**src/rtl/regbus_arb_if.sv**
```systemverilog
// Register bus bundle: SPI port, local master port and target port.
// slave = arbiter side, master = environment side (SPI, master, target).
interface regbus_arb_if;
   logic        s_active;
   logic        s_we;
   logic [6:0]  s_addr;
   logic [31:0] s_wdat;
   logic [31:0] s_rdat;
   logic        m_req;
   logic        m_we;
   logic [6:0]  m_addr;
   logic [31:0] m_wdat;
   logic        m_ack;
   logic [31:0] m_rdat;
   logic        t_we;
   logic [6:0]  t_addr;
   logic [31:0] t_wdat;
   logic [31:0] t_rdat;

   modport slave (
      input  s_active, s_we, s_addr, s_wdat,
      output s_rdat,
      input  m_req, m_we, m_addr, m_wdat,
      output m_ack, m_rdat,
      output t_we, t_addr, t_wdat,
      input  t_rdat
   );

   modport master (
      output s_active, s_we, s_addr, s_wdat,
      input  s_rdat,
      output m_req, m_we, m_addr, m_wdat,
      input  m_ack, m_rdat,
      input  t_we, t_addr, t_wdat,
      output t_rdat
   );
endinterface

```
**src/rtl/regbus_arb.sv**
```systemverilog
// Arbiter sharing one register target between an SPI slave and a local master.
// Ports: clk, rst_n, bus (slave modport), spi_own (SPI owns bus), coll_cnt.
module regbus_arb #(
   parameter int TAIL = 4
) (
   input  logic       clk,
   input  logic       rst_n,
   regbus_arb_if.slave bus,
   output logic       spi_own,
   output logic [7:0] coll_cnt
);

   localparam int TW = (TAIL < 2) ? 1 : $clog2(TAIL + 1);

   typedef enum logic [1:0] {
      IDLE,
      SPI,
      MST,
      DONE
   } state_t;

   state_t      state;
   state_t      state_nx;
   logic [TW-1:0] tail;
   logic [TW-1:0] tail_nx;
   logic        act;
   logic        sel_m;
   logic        coll;
   logic        cap;
   logic [31:0] rdat;

   assign act   = bus.s_active | bus.s_we;
   // SPI writes always win the target, even in the master's cycle
   assign sel_m = (state == MST) & ~bus.s_we;

   assign bus.t_addr = sel_m ? bus.m_addr : bus.s_addr;
   assign bus.t_wdat = sel_m ? bus.m_wdat : bus.s_wdat;
   assign bus.t_we   = sel_m ? bus.m_we   : bus.s_we;
   assign bus.s_rdat = bus.t_rdat;
   assign bus.m_ack  = (state == DONE);
   assign bus.m_rdat = rdat;
   assign spi_own    = (state == SPI);

   always_comb begin
      state_nx = state;
      coll     = 1'b0;
      cap      = 1'b0;
      unique case (state)
         IDLE: begin
            if (act)
               state_nx = SPI;
            else if (bus.m_req)
               state_nx = MST;
         end
         SPI: begin
            if (!act && tail == '0)
               state_nx = IDLE;
         end
         MST: begin
            if (bus.s_we) begin
               state_nx = SPI;
               coll     = 1'b1;
            end else begin
               state_nx = DONE;
               cap      = 1'b1;
            end
         end
         DONE: begin
            state_nx = act ? SPI : IDLE;
         end
         default: state_nx = IDLE;
      endcase
   end

   // Tail keeps SPI ownership across the late write strobe after CS release
   always_comb begin
      tail_nx = tail;
      if (act)
         tail_nx = TAIL[TW-1:0];
      else if (tail != '0)
         tail_nx = tail - TW'(1);
   end

   always_ff @(posedge clk or negedge rst_n) begin
      if (!rst_n) begin
         state    <= IDLE;
         tail     <= '0;
         rdat     <= '0;
         coll_cnt <= '0;
      end else begin
         state <= state_nx;
         tail  <= tail_nx;
         if (cap)
            rdat <= bus.t_rdat;
         if (coll && coll_cnt != 8'hFF)
            coll_cnt <= coll_cnt + 8'd1;
      end
   end

endmodule

```
**src/flat_wrapper.sv**
```systemverilog
// flat-port wrapper written by rule: the top's interface ports become plain ports
module regbus_arb_flat 
#(
   parameter int TAIL = 4
)
  (clk, rst_n, spi_own, coll_cnt, bus_s_active, bus_s_we, bus_s_addr, bus_s_wdat, bus_s_rdat, bus_m_req, bus_m_we, bus_m_addr, bus_m_wdat, bus_m_ack, bus_m_rdat, bus_t_we, bus_t_addr, bus_t_wdat, bus_t_rdat);
  regbus_arb_if bus_i ();
  input  logic clk;
  input  logic rst_n;
  output logic spi_own;
  output logic [7:0] coll_cnt;
  input wire logic [$bits(bus_i.s_active)-1:0] bus_s_active;
  input wire logic [$bits(bus_i.s_we)-1:0] bus_s_we;
  input wire logic [$bits(bus_i.s_addr)-1:0] bus_s_addr;
  input wire logic [$bits(bus_i.s_wdat)-1:0] bus_s_wdat;
  output wire logic [$bits(bus_i.s_rdat)-1:0] bus_s_rdat;
  input wire logic [$bits(bus_i.m_req)-1:0] bus_m_req;
  input wire logic [$bits(bus_i.m_we)-1:0] bus_m_we;
  input wire logic [$bits(bus_i.m_addr)-1:0] bus_m_addr;
  input wire logic [$bits(bus_i.m_wdat)-1:0] bus_m_wdat;
  output wire logic [$bits(bus_i.m_ack)-1:0] bus_m_ack;
  output wire logic [$bits(bus_i.m_rdat)-1:0] bus_m_rdat;
  output wire logic [$bits(bus_i.t_we)-1:0] bus_t_we;
  output wire logic [$bits(bus_i.t_addr)-1:0] bus_t_addr;
  output wire logic [$bits(bus_i.t_wdat)-1:0] bus_t_wdat;
  input wire logic [$bits(bus_i.t_rdat)-1:0] bus_t_rdat;
  assign bus_i.s_active = bus_s_active;
  assign bus_i.s_we = bus_s_we;
  assign bus_i.s_addr = bus_s_addr;
  assign bus_i.s_wdat = bus_s_wdat;
  assign bus_s_rdat = bus_i.s_rdat;
  assign bus_i.m_req = bus_m_req;
  assign bus_i.m_we = bus_m_we;
  assign bus_i.m_addr = bus_m_addr;
  assign bus_i.m_wdat = bus_m_wdat;
  assign bus_m_ack = bus_i.m_ack;
  assign bus_m_rdat = bus_i.m_rdat;
  assign bus_t_we = bus_i.t_we;
  assign bus_t_addr = bus_i.t_addr;
  assign bus_t_wdat = bus_i.t_wdat;
  assign bus_i.t_rdat = bus_t_rdat;
  regbus_arb #(.TAIL(TAIL)) u_core (.clk(clk), .rst_n(rst_n), .bus(bus_i), .spi_own(spi_own), .coll_cnt(coll_cnt));
endmodule
```
**config.mk**
```make
export PLATFORM = asap7
export DESIGN_NAME = regbus_arb_flat
export DESIGN_NICKNAME = d
export VERILOG_FILES = /design/src/rtl/regbus_arb_if.sv /design/src/rtl/regbus_arb.sv /design/src/flat_wrapper.sv
export SDC_FILE = /design/constraint.sdc
export NUM_CORES = 1
export LEC_CHECK = 0
export BUFFER_PORTS_ARGS = -buffer_cell BUFx2_ASAP7_75t_R
export CAP_MARGIN = 25
export CELL_PAD_IN_SITES_DETAIL_PLACEMENT = 1
export CELL_PAD_IN_SITES_GLOBAL_PLACEMENT = 1
export CORE_ASPECT_RATIO = 0.5
export CORE_UTILIZATION = 32
export CORNER = BC
export DETAILED_ROUTE_END_ITERATION = 16
export GPL_ROUTABILITY_DRIVEN = 0
export GPL_TIMING_DRIVEN = 0
export HOLD_SLACK_MARGIN = 6.0
export PLACE_DENSITY = 0.9
export SYNTH_ARGS = -nofsm -noshare
export SYNTH_HDL_FRONTEND = slang
export SYNTH_SLANG_ARGS = --single-unit
export TNS_END_PERCENT = 20
```
**constraint.sdc**
```tcl
# times in ps, capacitances in fF
create_clock -name clk -period 445 [get_ports clk]
set_clock_uncertainty 10 [all_clocks]
set_input_delay 89 -clock clk [delete_from_list [all_inputs] [get_ports clk]]
set_output_delay 89 -clock clk [all_outputs]
set_load 10 [all_outputs]
```
**Word-level counts from Yosys, hierarchy flattened**

Index checks and enable logic that the tools add are counted.

- Register bits after elaboration: 45
- Input bits: 116

- Add/sub/neg operators: 2
- Equal/unequal tests: 6
- Muxes and demuxes: 15
- Bitwise operators: 3
- Reduce and logical (&&, ||, !) cells: 8

Operators by type and width:

| operator | number |
|---|---|
| two-way mux 32 bit | 1 |
| adder 8 x 1 -> 8 bit, second input constant | 1 |
| two-way mux 2 bit | 4 |
| inequality test 8 bit, second input constant | 1 |
| one-hot mux 2 bit (4 select lines) | 1 |
| two-way mux 7 bit | 1 |
| two-way mux 1 bit | 6 |
| two-way mux 3 bit | 2 |
| == test 2 bit, second input constant | 2 |
| zero test 3 bit | 1 |
| inequality test 3 x 2 -> 1 bit, second input constant | 1 |
| nonzero test 3 bit | 1 |
| subtractor 3 x 1 -> 3 bit, second input constant | 1 |
| == test 2 x 1 -> 1 bit, second input constant | 1 |
| logical AND 1 bit | 2 |
| zero test 2 bit | 1 |
| inequality test 2 x 1 -> 1 bit, second input constant | 1 |
| AND reduction 2 bit | 1 |
| nonzero test 2 bit | 1 |
| bitwise AND 1 bit | 1 |
| zero test 1 bit | 1 |
| inverter 1 bit | 1 |
| bitwise OR 1 bit | 1 |

**Logic depth before layout (Yosys ltp)**

- Depth in word-level cells: 5
- Mapped depth: 6
- Gate-level depth less buffers: 4

**Least setup slack after synthesis**

Ideal clock, no wire load.

- Kind: input -> output
- Start point: in bus_s_we
- End point: out bus_t_addr[0]
- Arrival time: 206.2 ps
- Data required time: 346.0 ps
- Slack: 139.8 ps
- Stages on the path: 5
- Path buffers: 1
- Cell sequence: INVx1 AND3x1 BUFx2 AND2x2 AO21x1

- Longest elaborated chain between the ends: 3

RTL lines:

| what | RTL line | text |
|---|---|---|
| start, declared | flat_wrapper.sv:13 | `input wire logic [$bits(bus_i.s_we)-1:0] bus_s_we;` |
| inverter 1 bit | regbus_arb.sv:34 | `assign sel_m = (state == MST) & ~bus.s_we;` |
| bitwise AND 1 bit | regbus_arb.sv:34 |  |
| two-way mux 7 bit | regbus_arb.sv:36 | `assign bus.t_addr = sel_m ? bus.m_addr : bus.s_addr;` |
| end, declared | flat_wrapper.sv:24 | `output wire logic [$bits(bus_i.t_addr)-1:0] bus_t_addr;` |

Every way passes these cells.

**Final worst setup path**

- Start point: reg u_core.state[1]
- End point: out bus_t_addr[3]

- Longest elaborated chain between the ends: 3

RTL lines:

| what | RTL line | text |
|---|---|---|
| start, declared | regbus_arb.sv:22 | `state_t state;` |
| start signal, assigned | regbus_arb.sv:91 | `state <= state_nx;` |
| == test 2 bit | regbus_arb.sv:34 |  |
| bitwise AND 1 bit | regbus_arb.sv:34 |  |
| two-way mux 7 bit | regbus_arb.sv:36 |  |

Every way passes these cells.

==> impl_metrics.json <==
{
  "status": "finished clean",
  "m4_usage_pct": 2.61,
  "fp-row-count": 28,
  "power.leakage_nw": 35.2,
  "crit_fanout": 10,
  "rrSetupSlack_ps": 237,
  "cts_resized": 0,
  "worstPathArrival_ps": 257,
  "layoutNonFillerInstCount": 666,
  "yosysTopAreaCell": "DFFASRHQNx1",
  "rsz0062_at_grt": "no",
  "totalWireLength_um": 1260,
  "hpwlAfterDp_um": 1090,
  "drtIter0Drc": 53,
  "num_vias": 3849,
  "cts_hold_buf": 0,
  "grtUsageTotal_pct": 8.45,
  "pin_count": 230,
  "power_density_mw_per_mm2": 5070,
  "hold_path_class": "flip-flop to flip-flop",
  "cp_top_family": "buffers and inverters",
  "grt-ovfl-total": 0,
  "cts_sinks": 45,
  "cp_cell_sequence": "INVx1 -> AND3x1 -> BUFx2 -> AND2x2 -> AO21x1 -> BUFx2",
  "die_h_um": 9.89,
  "dr.pass1.iters": 4,
  "ys_ff_latch": 45,
  "ys_warn_count": 1,
  "multi_input_area_um2": 17.0,
  "drc": 0,
  "root_buffer": "BUFx4",
  "min_period_ps": 356,
  "cp_common_cell": "BUFx2",
  "synthCells": 330,
  "slowest_stage": "DFFASRHQNx1",
  "grt_pass1_vias": 3968,
  "synth_commonest_cells": "AO21x1, AND2x2, BUFx2, INVx1, DFFASRHQNx1",
  "postCtsSetupBuffers": 0,
  "post_drt_via_cell_ratio": 5.78,
  "postLayoutSetupSlackWorst_ps": 89.1,
  "cp_data_required_time_ps": 346,
  "grt-busiest-layer": "M3",
  "drive_above_1_share_pct": 60.5,
  "initial_utilization_pct": 33.5,
  "yosys.area.top_type_share_pct": 42.8,
  "grt_start_max_net_pins": 46,
  "grt_first_pass_wirelength_um": 1920,
  "m3_usage_pct": 17.9,
  "finalSetupViolCount": 0,
  "fill_cells": 997,
  "htreeDepth": 2,
  "min_period_over_period_pct": 80.0,
  "seq_area_frac_synth_pct": 42.8,
  "cp_slowest_stage_delay_ps": 58,
  "wl_per_cell_um": 1.89,
  "portBuffers": 229,
  "hold_viol_final": 0,
  "cap_violations": 0,
  "cp-end-kind": "primary output",
  "syn_to_final_growth_pct": 52.9,
  "synthArstFlopShare_pct": 100,
  "ant_nets": 0,
  "post-synth-top-count-cell": "AO21x1",
  "report.final.slew_viol_count": 0,
  "worstSetupPathType": "flip-flop to primary output",
  "slew_headroom_pct": 48.3,
  "ys_types": 21,
  "finalNetCount": 726,
  "setup_tns_ps": 0,
  "worst_slew_pin_slew_ps": 166,
  "clk_pin_slew_ps": 19,
  "fp.dieW_um": 17.8,
  "synth_area_leaders": "DFFASRHQNx1, AO21x1, AND2x2",
  "cts_tree": "done",
  "dp_slack_ps": 95.5,
  "fp.dieArea_um2": 176,
  "fmax_mhz": 2810,
  "ff_latch_area_um2": 17.1,
  "clock_path_buffers": 2,
  "use_m2_pct": 15.8,
  "synthesis.area_um2": 39.8,
  "dp_cells": 659,
  "start_kind": "flip-flop",
  "worst_ir_drop_vdd_v": 0.00169,
  "clkLatencyLatePin_ps": 42,
  "ys.flop_type": "DFFASRHQNx1",
  "diodes": 0,
  "cts_made_buffers": 5,
  "worst-path-buf-inv": 3,
  "synth_area_per_cell_um2": 0.121,
  "core_um2": 119
}
[metal layers]
layer	wire length (µm)	up-vias
M3	612	270
M5	132	0
M2	409	1897
M4	106	165
M1	-	1517
M7	0	-
M6	0	0
[cell usage in the layout (no fill, tap or decap), types with 2 or more instances in the layout]
cell type,synthesis,final
AND2x2,75,75
AND3x1,4,4
AO21x1,76,76
AOI21x1,2,2
BUFx2,49,278
BUFx4,0,5
DFFASRHQNx1,45,45
INVx1,46,46
NAND2x1,2,2
NOR2x1,7,7
OA21x2,3,3
OAI21x1,2,2
OR2x2,2,2
OR3x1,3,3
OR4x1,7,7
TIEHIx1,1,45
[worst paths after layout]
check,startpoint,endpoint,cells after the start
max,u_core.state[1]$_DFFE_PN0P_,bus_t_addr[3],6
min,u_core.tail[2]$_DFFE_PN0P_,u_core.tail[2]$_DFFE_PN0P_,1
max reg2reg,u_core.state[1]$_DFFE_PN0P_,u_core.bus.m_rdat[24]$_DFFE_PN0P_,5
min reg2reg,u_core.tail[2]$_DFFE_PN0P_,u_core.tail[2]$_DFFE_PN0P_,1
max in group asynchronous,rst_n,u_core.bus.m_rdat[11]$_DFFE_PN0P_,1
min in group asynchronous,rst_n,u_core.bus.m_rdat[20]$_DFFE_PN0P_,1
[where the power goes]
part	internal (mW)	switching, mW	total, mW
Sequential	0.0944	0.00174	0.0961
Clock	0.0434	0.0486	0.0920
Combinational	0.0435	0.0772	0.121
[stage by stage]
step	util [%]	instance area (µm²)	hold WS [ps]	power, mW
floorplan	-	41.7	30.6	0.174
global placement	50.6	60.1	32.2	0.219
detailed placement	50.6	60.1	32.5	0.220
CTS	51.3	60.9	32.6	0.311
global route	51.3	60.9	34.2	0.318
finish	51.3	60.9	32.4	0.309
[layout make-up]
class / instances / area share, %
inverters: 46 / 3.30
multi-input cells: 188 / 27.9
clock inverters: 1 / 0.120
tie cells: 45 / 3.23
flip-flops and latches: 45 / 28.0
well taps: 56 / 2.68
clock buffers: 6 / 1.22
repair buffers: 229 / 27.4
plain buffers: 50 / 6.11
[flip-flops by register name (all words and copies together) (netlist names)]
register and cells:
u_core.bus.m_rdat 32, u_core.tail 3, u_core.state 2, u_core.coll_cnt 8
[kinds of logic (layout without fill, tap and decap cells)]
| group | count (synthesis) | after routing | synth area share, % |
|---|---|---|---|
| compound gates | 85 | 85 | 19.4 |
| flops | 45 | 45 | 42.8 |
| other cells | 1 | 45 | 0.110 |
| buf+inv | 96 | 332 | 14.4 |
| simple gates | 102 | 102 | 22.9 |
| xor+xnor | 1 | 1 | 0.403 |
Note: power is estimated with default switching activity, not from simulation.
